$ cat src/rtl/dcache_wb_buffer_pkg.sv
// Shared types and constants for the dcache write-back buffer: entry layout,
// read-path FSM encoding and the line geometry of the dcache memory port.
package dcache_wb_buffer_pkg;

  localparam int LINE_LEN    = 128;
  localparam int TAG_MSB     = 31;
  localparam int TAG_LSB     = 4;
  localparam int LINE_ADDR_W = TAG_MSB - TAG_LSB + 1;
  localparam int WB_DEPTH    = 4;

  typedef struct packed {
    logic                   valid;
    logic [LINE_ADDR_W-1:0] line_addr;
    logic [LINE_LEN-1:0]    data;
  } wb_entry_t;

  typedef enum logic [1:0] {
    R_IDLE     = 2'd0,
    R_FWD      = 2'd1,
    R_MEM_REQ  = 2'd2,
    R_MEM_WAIT = 2'd3
  } wb_rd_state_e;

endpackage

$ cat src/rtl/dcache_wb_buffer_match.sv
// Combinational search of the buffered lines for a fill address; when the same
// line is buffered more than once, the youngest copy (nearest below wr_ptr) wins.
module dcache_wb_buffer_match
  import dcache_wb_buffer_pkg::*;
#(
  parameter int DEPTH = WB_DEPTH,
  parameter int PTR_W = $clog2(DEPTH)
) (
  input  wb_entry_t              i_entries [DEPTH],
  input  logic [PTR_W-1:0]       i_wr_ptr,
  input  logic [LINE_ADDR_W-1:0] i_line_addr,
  output logic                   o_hit,
  output logic [LINE_LEN-1:0]    o_data
);

  always_comb begin
    logic [PTR_W-1:0] idx;
    o_hit  = 1'b0;
    o_data = '0;
    idx    = '0;
    // Walk from oldest to youngest so the last hit written is the youngest one.
    for (int k = DEPTH; k >= 1; k--) begin
      idx = i_wr_ptr - PTR_W'(k);
      if (i_entries[idx].valid && (i_entries[idx].line_addr == i_line_addr)) begin
        o_hit  = 1'b1;
        o_data = i_entries[idx].data;
      end
    end
  end

endmodule

$ cat src/rtl/dcache_wb_buffer.sv
// Write-back buffer between the dcache memory master port and main memory:
// absorbs evicted lines, drains them in FIFO order and forwards fills on a hit.
module dcache_wb_buffer
  import dcache_wb_buffer_pkg::*;
#(
  parameter int DEPTH  = WB_DEPTH,
  parameter int LINE_W = LINE_LEN,
  parameter int ADDR_W = 32
) (
  input  logic              clk_i,
  input  logic              rst_ni,
  input  logic [ADDR_W-1:0] s_write_addr,
  input  logic              s_write_addr_valid,
  output logic              s_write_addr_ready,
  input  logic [LINE_W-1:0] s_write_data,
  input  logic [ADDR_W-1:0] s_read_addr,
  input  logic              s_read_addr_valid,
  output logic              s_read_addr_ready,
  output logic [LINE_W-1:0] s_read_data,
  output logic              s_read_data_valid,
  output logic [ADDR_W-1:0] m_write_addr,
  output logic              m_write_addr_valid,
  input  logic              m_write_addr_ready,
  output logic [LINE_W-1:0] m_write_data,
  output logic [ADDR_W-1:0] m_read_addr,
  output logic              m_read_addr_valid,
  input  logic [LINE_W-1:0] m_read_data,
  input  logic              m_read_data_valid,
  output logic [1:0]        o_dbg_rd_state
);

  // Every channel transfers on a cycle where its valid and ready are both high;
  // a valid, once raised, holds its payload stable until that cycle.

  localparam int PTR_W = $clog2(DEPTH);

  wb_entry_t        r_entries [DEPTH];
  logic [PTR_W-1:0] r_wr_ptr;
  logic [PTR_W-1:0] r_rd_ptr;
  logic [PTR_W:0]   r_count;

  wb_rd_state_e           r_state;
  wb_rd_state_e           w_state_next;
  logic [LINE_ADDR_W-1:0] r_rd_line;
  logic [LINE_W-1:0]      r_fwd_data;
  logic [LINE_W-1:0]      r_rd_data;
  logic                   r_rd_valid;

  logic              w_enq;
  logic              w_pop;
  logic              w_rd_ready;
  logic              w_rd_acc;
  logic              w_mrd_valid;
  logic              w_hit;
  logic [LINE_W-1:0] w_hit_data;
  logic              w_unused;

  assign w_unused = ^{s_write_addr[TAG_LSB-1:0], s_read_addr[TAG_LSB-1:0]};

  // Ready is forced low while reset is held so nothing looks acceptable.
  assign s_write_addr_ready = rst_ni && (r_count != (PTR_W+1)'(DEPTH));
  assign w_enq              = s_write_addr_valid && s_write_addr_ready;
  assign m_write_addr_valid = (r_count != '0);
  assign w_pop              = m_write_addr_valid && m_write_addr_ready;
  assign m_write_addr       = {r_entries[r_rd_ptr].line_addr, 4'b0000};
  assign m_write_data       = r_entries[r_rd_ptr].data;

  always_ff @(posedge clk_i or negedge rst_ni) begin
    if (!rst_ni) begin
      for (int i = 0; i < DEPTH; i++) r_entries[i] <= '0;
      r_wr_ptr <= '0;
      r_rd_ptr <= '0;
      r_count  <= '0;
    end else begin
      if (w_enq) begin
        r_entries[r_wr_ptr] <= '{valid: 1'b1,
                                 line_addr: s_write_addr[TAG_MSB:TAG_LSB],
                                 data: s_write_data};
        r_wr_ptr <= r_wr_ptr + 1'b1;
      end
      if (w_pop) begin
        r_entries[r_rd_ptr].valid <= 1'b0;
        r_rd_ptr <= r_rd_ptr + 1'b1;
      end
      case ({w_enq, w_pop})
        2'b10:   r_count <= r_count + 1'b1;
        2'b01:   r_count <= r_count - 1'b1;
        default: r_count <= r_count;
      endcase
    end
  end

  dcache_wb_buffer_match #(.DEPTH(DEPTH), .PTR_W(PTR_W)) u_match (
    .i_entries   (r_entries),
    .i_wr_ptr    (r_wr_ptr),
    .i_line_addr (s_read_addr[TAG_MSB:TAG_LSB]),
    .o_hit       (w_hit),
    .o_data      (w_hit_data)
  );

  assign w_rd_acc = s_read_addr_valid && w_rd_ready;

  always_comb begin
    w_state_next = r_state;
    w_rd_ready   = 1'b0;
    w_mrd_valid  = 1'b0;
    case (r_state)
      R_IDLE: begin
        // A same-cycle eviction goes first so a fill always sees that line.
        w_rd_ready = rst_ni && !s_write_addr_valid;
        if (s_read_addr_valid && w_rd_ready) w_state_next = w_hit ? R_FWD : R_MEM_REQ;
      end
      R_FWD:      w_state_next = R_IDLE;
      R_MEM_REQ: begin
        w_mrd_valid  = 1'b1;
        w_state_next = R_MEM_WAIT;
      end
      R_MEM_WAIT: if (m_read_data_valid) w_state_next = R_IDLE;
      default:    w_state_next = R_IDLE;
    endcase
  end

  always_ff @(posedge clk_i or negedge rst_ni) begin
    if (!rst_ni) begin
      r_state    <= R_IDLE;
      r_rd_line  <= '0;
      r_fwd_data <= '0;
      r_rd_data  <= '0;
      r_rd_valid <= 1'b0;
    end else begin
      r_state    <= w_state_next;
      r_rd_valid <= 1'b0;
      if (w_rd_acc) begin
        r_rd_line  <= s_read_addr[TAG_MSB:TAG_LSB];
        r_fwd_data <= w_hit_data;
      end
      if (r_state == R_FWD) begin
        r_rd_data  <= r_fwd_data;
        r_rd_valid <= 1'b1;
      end
      if ((r_state == R_MEM_WAIT) && m_read_data_valid) begin
        r_rd_data  <= m_read_data;
        r_rd_valid <= 1'b1;
      end
    end
  end

  assign s_read_addr_ready = w_rd_ready;
  assign s_read_data       = r_rd_data;
  assign s_read_data_valid = r_rd_valid;
  assign m_read_addr       = {r_rd_line, 4'b0000};
  assign m_read_addr_valid = w_mrd_valid;
  assign o_dbg_rd_state    = r_state;

endmodule

$ cat config.mk
export PLATFORM = asap7
export DESIGN_NAME = dcache_wb_buffer
export DESIGN_NICKNAME = d
export VERILOG_FILES = /design/src/rtl/dcache_wb_buffer_pkg.sv /design/src/rtl/dcache_wb_buffer_match.sv /design/src/rtl/dcache_wb_buffer.sv
export SDC_FILE = /design/constraint.sdc
export NUM_CORES = 2
export LEC_CHECK = 0
export BUFFER_PORTS_ARGS = -buffer_cell BUFx2_ASAP7_75t_R
export CAP_MARGIN = 25
export CORE_AREA = 1 1 45.7 45.9
export CORNER = BC
export CTS_CLUSTER_DIAMETER = 15
export DETAILED_ROUTE_END_ITERATION = 10
export DIE_AREA = 0 0 46.7 46.9
export HOLD_SLACK_MARGIN = 12.0
export PLACE_DENSITY = 0.73
export SETUP_SLACK_MARGIN = 15.0
export SYNTH_ARGS = -nofsm -noshare
export SYNTH_HDL_FRONTEND = slang
export SYNTH_SLANG_ARGS = --single-unit
$ cat constraint.sdc
# times in ps, capacitances in fF
create_clock -name clk_i -period 466 [get_ports clk_i]
set_input_delay 0 -clock clk_i [delete_from_list [all_inputs] [get_ports clk_i]]
set_output_delay 0 -clock clk_i [all_outputs]
set_load 5 [all_outputs]
Word-level counts from Yosys, hierarchy flattened
Index checks and enable logic that the tools add are counted.
{"block": "classes", "add_sub_neg": 7, "n_lt_le_gt_ge": 7, "eq_ne": 12, "mux": 42, "n_bitwise": 5, "n_reduce_logical": 19}
{"cell": "157-bit binary-select mux with 2-bit select", "count": 5}
{"cell": "157-bit 2-to-1 mux", "count": 10}
{"cell": "628-bit bitwise mux", "count": 2}
{"cell": "628-bit 2-to-1 mux", "count": 2}
{"cell": "128-bit 2-to-1 mux", "count": 6}
{"cell": "157-bit demux with 2-bit select", "count": 2}
{"cell": "156-bit 2-to-1 mux", "count": 2}
{"cell": "28-bit == test", "count": 4}
{"cell": "3-bit greater-or-equal comparator, second input constant", "count": 5}
{"cell": "2-bit NOT with 3-bit output", "count": 5}
{"cell": "1-bit logical AND", "count": 13}
{"cell": "1-bit 2-to-1 mux", "count": 8}
{"cell": "2-bit case mux with 4 select lines", "count": 1}
{"cell": "2-bit == test, second input constant", "count": 3}
{"cell": "3-bit by 1-bit < comparator with 1-bit output, second input constant", "count": 2}
{"cell": "2-bit 2-to-1 mux", "count": 3}
{"cell": "3-bit case mux with 2 select lines", "count": 1}
{"cell": "2-bit by 1-bit adder with 2-bit output, second input constant", "count": 2}
{"cell": "2-bit by 1-bit == test with 1-bit output, second input constant", "count": 2}
{"cell": "2-bit != test, second input constant", "count": 2}
{"cell": "2-bit nonzero test", "count": 2}
{"cell": "2-bit subtractor, second input constant", "count": 2}
{"cell": "3-bit by 1-bit adder with 3-bit output, second input constant", "count": 1}
{"cell": "3-bit != test, second input constant", "count": 1}
{"cell": "other kinds (6)", "count": 6}
{"block": "totals", "ff_bits": 922, "inputBits": 326, "output_inout_bits": 327, "wordCells": 112}

Longest topological paths before layout
{"block": "logic_depth", "word_depth": 13, "ltp_mapped": 16, "ltp_nobuf": 9}

Hierarchy
A second synthesis with hierarchy kept.
{"block": "hier_totals", "cells_unflattened": 9350, "hier_area_um2": 1090.249}
{"mod": "dcache_wb_buffer", "instances": 1, "cells_each": 5036, "area_per_inst_um2": 685.697, "seq_area_each_um2": 349.512}
{"mod": "dcache_wb_buffer_match", "instances": 1, "cells_each": 4314, "area_per_inst_um2": 404.551, "seq_area_each_um2": 0.000}

Least setup slack after synthesis
Ideal clock, no wire load.
{"block": "synth_path", "path_kind": "register -> register", "startpoint": "register r_wr_ptr[0]", "endpoint": "register r_fwd_data[53]", "setup_ps": 14.7, "arrival_time_ps": 340.5, "t_required_ps": 451.3, "slack_ps": 110.8, "path_stages_with_launch": 16, "n_path_buf": 6, "period_less_slack_ps": 355.2, "cell_sequence": "DFFASRHQNx1 BUFx6f BUFx12f BUFx3 AND2x2 AO21x1 BUFx3 AO22x1 OR5x1 OR4x1 NOR2x2 BUFx3 BUFx2 AND5x1 OA211x2 OA21x2"}
{"block": "synth_via", "elab_chain_cells": 10, "word_cells_on_any_way": 31, "cone_classes": "3 x add/sub; 4 x eq/ne; 16 x mux; 4 x bitwise; 4 x reduce/logical"}
{"item": "from (decl)", "line": "dcache_wb_buffer.sv:38", "text": "logic [PTR_W-1:0] r_wr_ptr;"}
{"item": "from (signal assigned)", "line": "dcache_wb_buffer.sv:79", "text": "r_wr_ptr <= r_wr_ptr + 1'b1;"}
{"item": "2-bit subtractor or 2-bit NOT with 3-bit output (tied branches)", "line": "dcache_wb_buffer_match.sv:23, dcache_wb_buffer_match.sv:24, dcache_wb_buffer_match.sv:26"}
{"item": "2-bit NOT with 3-bit output (implied by the code) or 157-bit binary-select mux with 2-bit select (tied branches)", "line": "dcache_wb_buffer_match.sv:24, dcache_wb_buffer_match.sv:26"}
{"item": "157-bit binary-select mux with 2-bit select or 157-bit 2-to-1 mux (tied branches)", "line": "dcache_wb_buffer_match.sv:24, dcache_wb_buffer_match.sv:26"}
{"item": "157-bit 2-to-1 mux (implied by the code)", "line": "dcache_wb_buffer_match.sv:24", "text": "if (i_entries[idx].valid && (i_entries[idx].line_addr == i_line_addr)) begin"}
{"item": "157-bit 2-to-1 mux (implied by the code) or 28-bit == test (tied branches)", "line": "dcache_wb_buffer_match.sv:24"}
{"item": "28-bit == test or 1-bit logical AND (tied branches)", "line": "dcache_wb_buffer_match.sv:24"}
{"item": "1-bit logical AND or 128-bit 2-to-1 mux (tied branches)", "line": "dcache_wb_buffer_match.sv:24"}
{"item": "128-bit 2-to-1 mux (2 in a row)", "line": "dcache_wb_buffer_match.sv:24"}
{"item": "128-bit 2-to-1 mux *", "line": "dcache_wb_buffer_match.sv:24"}
{"item": "to (signal assigned)", "line": "dcache_wb_buffer.sv:135", "text": "r_fwd_data <= w_hit_data;"}
{"item": "to (decl)", "line": "dcache_wb_buffer.sv:45", "text": "logic [LINE_W-1:0] r_fwd_data;"}
Every way passes the cells marked *; elsewhere a longest branch is shown, timed or not. The select of a mux whose other input is x is not followed.
A chain may end at the register's enable or synchronous reset.

Worst setup path after layout
{"block": "layout_path", "startpoint": "register r_wr_ptr[0]", "endpoint": "register r_fwd_data[31]"}
Same word-level chain as after synthesis.

==> summary.md <==
| Metric | Value |
|---|---|
| Run status | `finished, violations left` |
| Failing checks | `slew limit` |
| Worst skew pair latency | `85 ps` |
| Diodes inserted | `0` |
| Sequential share of the synthesized area | `0.320` |
| Placed Instances | `10179` |
| Setup crit start kind | `flop` |
| Leakage | `0.760 uW` |
| Gr usage total | `0.193` |
| FF-to-FF path depth | `14` |
| Critical path arrival | `520 ps` |
| Vias post-DR | `108971` |
| Die width | `46.7 um` |
| Critical Path Fanout Max | `51` |
| Max transition margin | `-0.115` |
| Final ANT Viol Nets | `0` |
| Slew @ Worst Pin | `357 ps` |
| WL/cell | `2.98 um` |
| Synth async-reset ratio | `1.00` |
| Setup crit end | `r_fwd_data[31]` |
| Number of H-tree levels | `2` |
| DP Wirelength | `22700 um` |
| Critical path endpoint category | `flop` |
| VDD IR-drop max | `0.00978 V` |
| Setup CP Type | `reg2reg` |
| Finished Layout Cells | `12745` |
| Clock buffer depth | `3` |
| Worst hold path class | `in2reg` |
| CTS tree | `done` |
| R2R Path Start | `r_wr_ptr[0]` |
| Boundary Pins | `653` |
| Worst setup path startpoint | `r_wr_ptr[0]` |
| Share of cells above drive strength 1 | `0.446` |
| Synth-to-layout area growth | `25.2%` |
| Vias in the first global route | `94240` |
| Max cap viols | `0` |
| Power Dens Cells | `22200 mW/mm^2` |
| RSZ-0062 raised after global routing | `true` |
| Peak Freq | `2.18 GHz` |
| Rows | `166` |
| Syn Inst Count | `8894` |
| Syn_area_per_cell | `0.123 sq um` |
| Fill cell count | `9548` |
| Mapped Area | `0.00109 sq mm` |
| TritonRoute pass-1 iters | `8` |
| Register area | `350 sq um` |
| Period minus WS final | `458 ps` |
| Final period utilization | `0.984` |
| DIE HEIGHT | `46.9 um` |
| Total negative slack | `0 ps` |
| R2R Setup Slk | `8 ps` |
| Gp weighted congestion | `0.732` |
| # port buffers | `636` |
| Root Driver | `BUFx16f` |
| Setup violators final | `0` |
| Overall power | `30400 uW` |
| Clock sink total | `922` |
| Synth warn | `1` |
| Clk pin slew, worst setup/hold paths | `16 ps` |
| Initial drt markers | `3468` |
| FF+latch count, synth | `922` |
| DR vias/cell | `8.55` |
| Multi-input logic area | `638 sq um` |
| Final hold violation count | `0` |
| Primary FF master, synth | `DFFASRHQNx1` |
| DRC errors left | `0` |
| Initial Util | `0.545` |
| Routed WL | `37900 um` |
| TritonCTS Buffers | `52` |
| Largest net degree at the start of global routing | `132` |
| R2R Path End | `r_fwd_data[31]` |
| Die area | `0.00219 sq mm` |
| Max Transition Viols Final | `94` |
| First-pass GRT wire length | `53600 um` |
| Post-synth cell types | `44` |
| Critical Path RT | `528 ps` |
| Grt ovf | `0` |
| Final net count | `12616` |
| Setup Skew | `13.5 ps` |
| Core Area | `0.00200 sq mm` |
final cells by class:
class,instances,area share
multi-input combinational,6223,0.467
sequential,922,0.256
timing repair buffer,3387,0.193
tie,930,0.0298
inverter,774,0.0249
clock buffer,77,0.0196
tap,416,0.00888
clock inverter,16,0.00120
per-stage QoR:
stage	cell area, sq um	hold slack [ps]	util	setup slack [ps]
2_1_floorplan	1130	-16.9	-	111
3_3_place_gp	1150	9.05	0.575	21.7
3_5_place_dp	1150	8.93	0.575	19.0
4_1_cts	1330	-61.6	0.664	18.7
5_1_grt	1370	12.2	0.682	11.6
6_report	1370	14.0	0.682	7.53
worst min-delay path by stage:
stage                                 from                end  depth (start not counted)
final                      s_write_data[4]     r_entries[475]                          8
after floorplan                     rst_ni  o_dbg_rd_state[0]                          0
after global placement              rst_ni     r_entries[256]                          1
after CTS                 s_write_data[93]      r_entries[93]                          3
after global routing       s_write_data[4]     r_entries[161]                          8
after detailed placement            rst_ni     r_entries[256]                          1
report_power, final:
part	switching (uW)	internal [uW]	total, uW
registers	1490	5050	6540
logic	11300	9560	20900
clock network	1170	1740	2910
total	14000	16300	30400
Yosys cell counts, types with 3 or more instances:
library cell,number,area (sq um)
BUFx2,899,65.5
BUFx12f,4,1.05
XNOR2x2,32,5.13
AO211x2,4,0.933
OAI22x1,48,7.00
AOI211x1,138,24.1
NAND3x1,3,0.481
AO22x1,61,8.00
OA21x2,419,42.8
AO221x1,18,2.62
BUFx4f,14,1.63
NOR2x1,269,23.5
DFFASRHQNx1,922,350
OR5x1,163,19.0
AND4x1,30,3.06
INVx1,772,33.8
AOI21x1,153,17.8
OA211x2,942,110
OAI21x1,27,3.15
AO32x1,17,1.98
OR2x2,51,4.46
NOR3x1,16,2.57
OA221x2,12,2.80
OR3x1,145,12.7
OA22x2,30,4.37
AND5x1,259,30.2
AOI221x1,8,1.63
NAND2x1,884,77.3
XOR2x2,6,0.962
AND2x2,479,41.9
AO21x1,1481,130
BUFx6f,8,1.17
AND3x1,337,29.5
OR4x1,30,3.06
BUFx3,48,4.20
AOI22x1,157,22.9
layout by cell type (no fill, tap or decap), types with 14 or more instances in the layout:
cell         instances
OR4x1               30
AOI21x1            153
AND2x2             479
AND5x2              16
INVx1              770
BUFx6f             126
BUFx3              165
BUFx24              49
NAND2x1            878
OA22x2              30
DFFASRHQNx1        922
OAI22x1             48
BUFx2             3075
NOR2x1             268
OR5x1              159
XNOR2x2             32
TIEHIx1            922
AND4x1              29
OR3x1              143
OA21x2             419
AND5x1             244
AO22x1              60
AOI211x1           138
AO32x1              17
NOR3x1              14
AO21x1            1480
AOI22x1            157
AND3x1             332
AO221x1             18
OAI21x1             27
OR2x2               51
OA211x2            942
logic make-up (layout without fill, tap and decap cells):
group	Yosys count	after routing	synth area share
AOI/OAI and AO/OA	3516	3516	0.348
xor gates and xnor gates	38	38	0.00558
buffers and inverters	1747	4254	0.0985
DFF	922	922	0.320
other	2	930	0.0000802
and+or+nand+nor	2669	2669	0.228
flip-flops by register name, summed over array words and instances, names as in the netlist:
signal and flops:
o_dbg_rd_state 2, r_count 3, r_entries 628, r_fwd_data 128, r_rd_line 28, r_rd_ptr 2, r_wr_ptr 2, s_read_data 128
s_read_data_valid 1
per-layer routing:
layer | wire, um | GRT usage | vias to the layer above
M1 | - | - | 37727
M2 | 10400 | 0.415 | 57514
M3 | 18900 | 0.405 | 12017
M4 | 6560 | 0.0633 | 1608
M5 | 1930 | 0.0581 | 75
M6 | 41 | 0.000709 | 30
M7 | 75 | 0.00289 | -
critical path: stages, from the launching register on:
cell	delay [ps]
DFFASRHQNx1	43
BUFx3	18
BUFx12f	15
AND2x2	33
AO21x1	19
BUFx3	21
AO22x1	25
OR5x1	32
OR5x1	31
OR5x1	42
NOR3x2	25
BUFx6f	25
BUFx10	23
OR3x1	18
OA21x2	15
what timing repair did:
item,4_1_cts,5_1_grt
setup endpoints to repair,80,122
gates cloned,0,5
pin swaps,3,30
setup buffers,6,24
hold buffers,2057,376
endpoints found under the hold margin,1149,234
No activity file was read; power rests on OpenSTA's default activity.
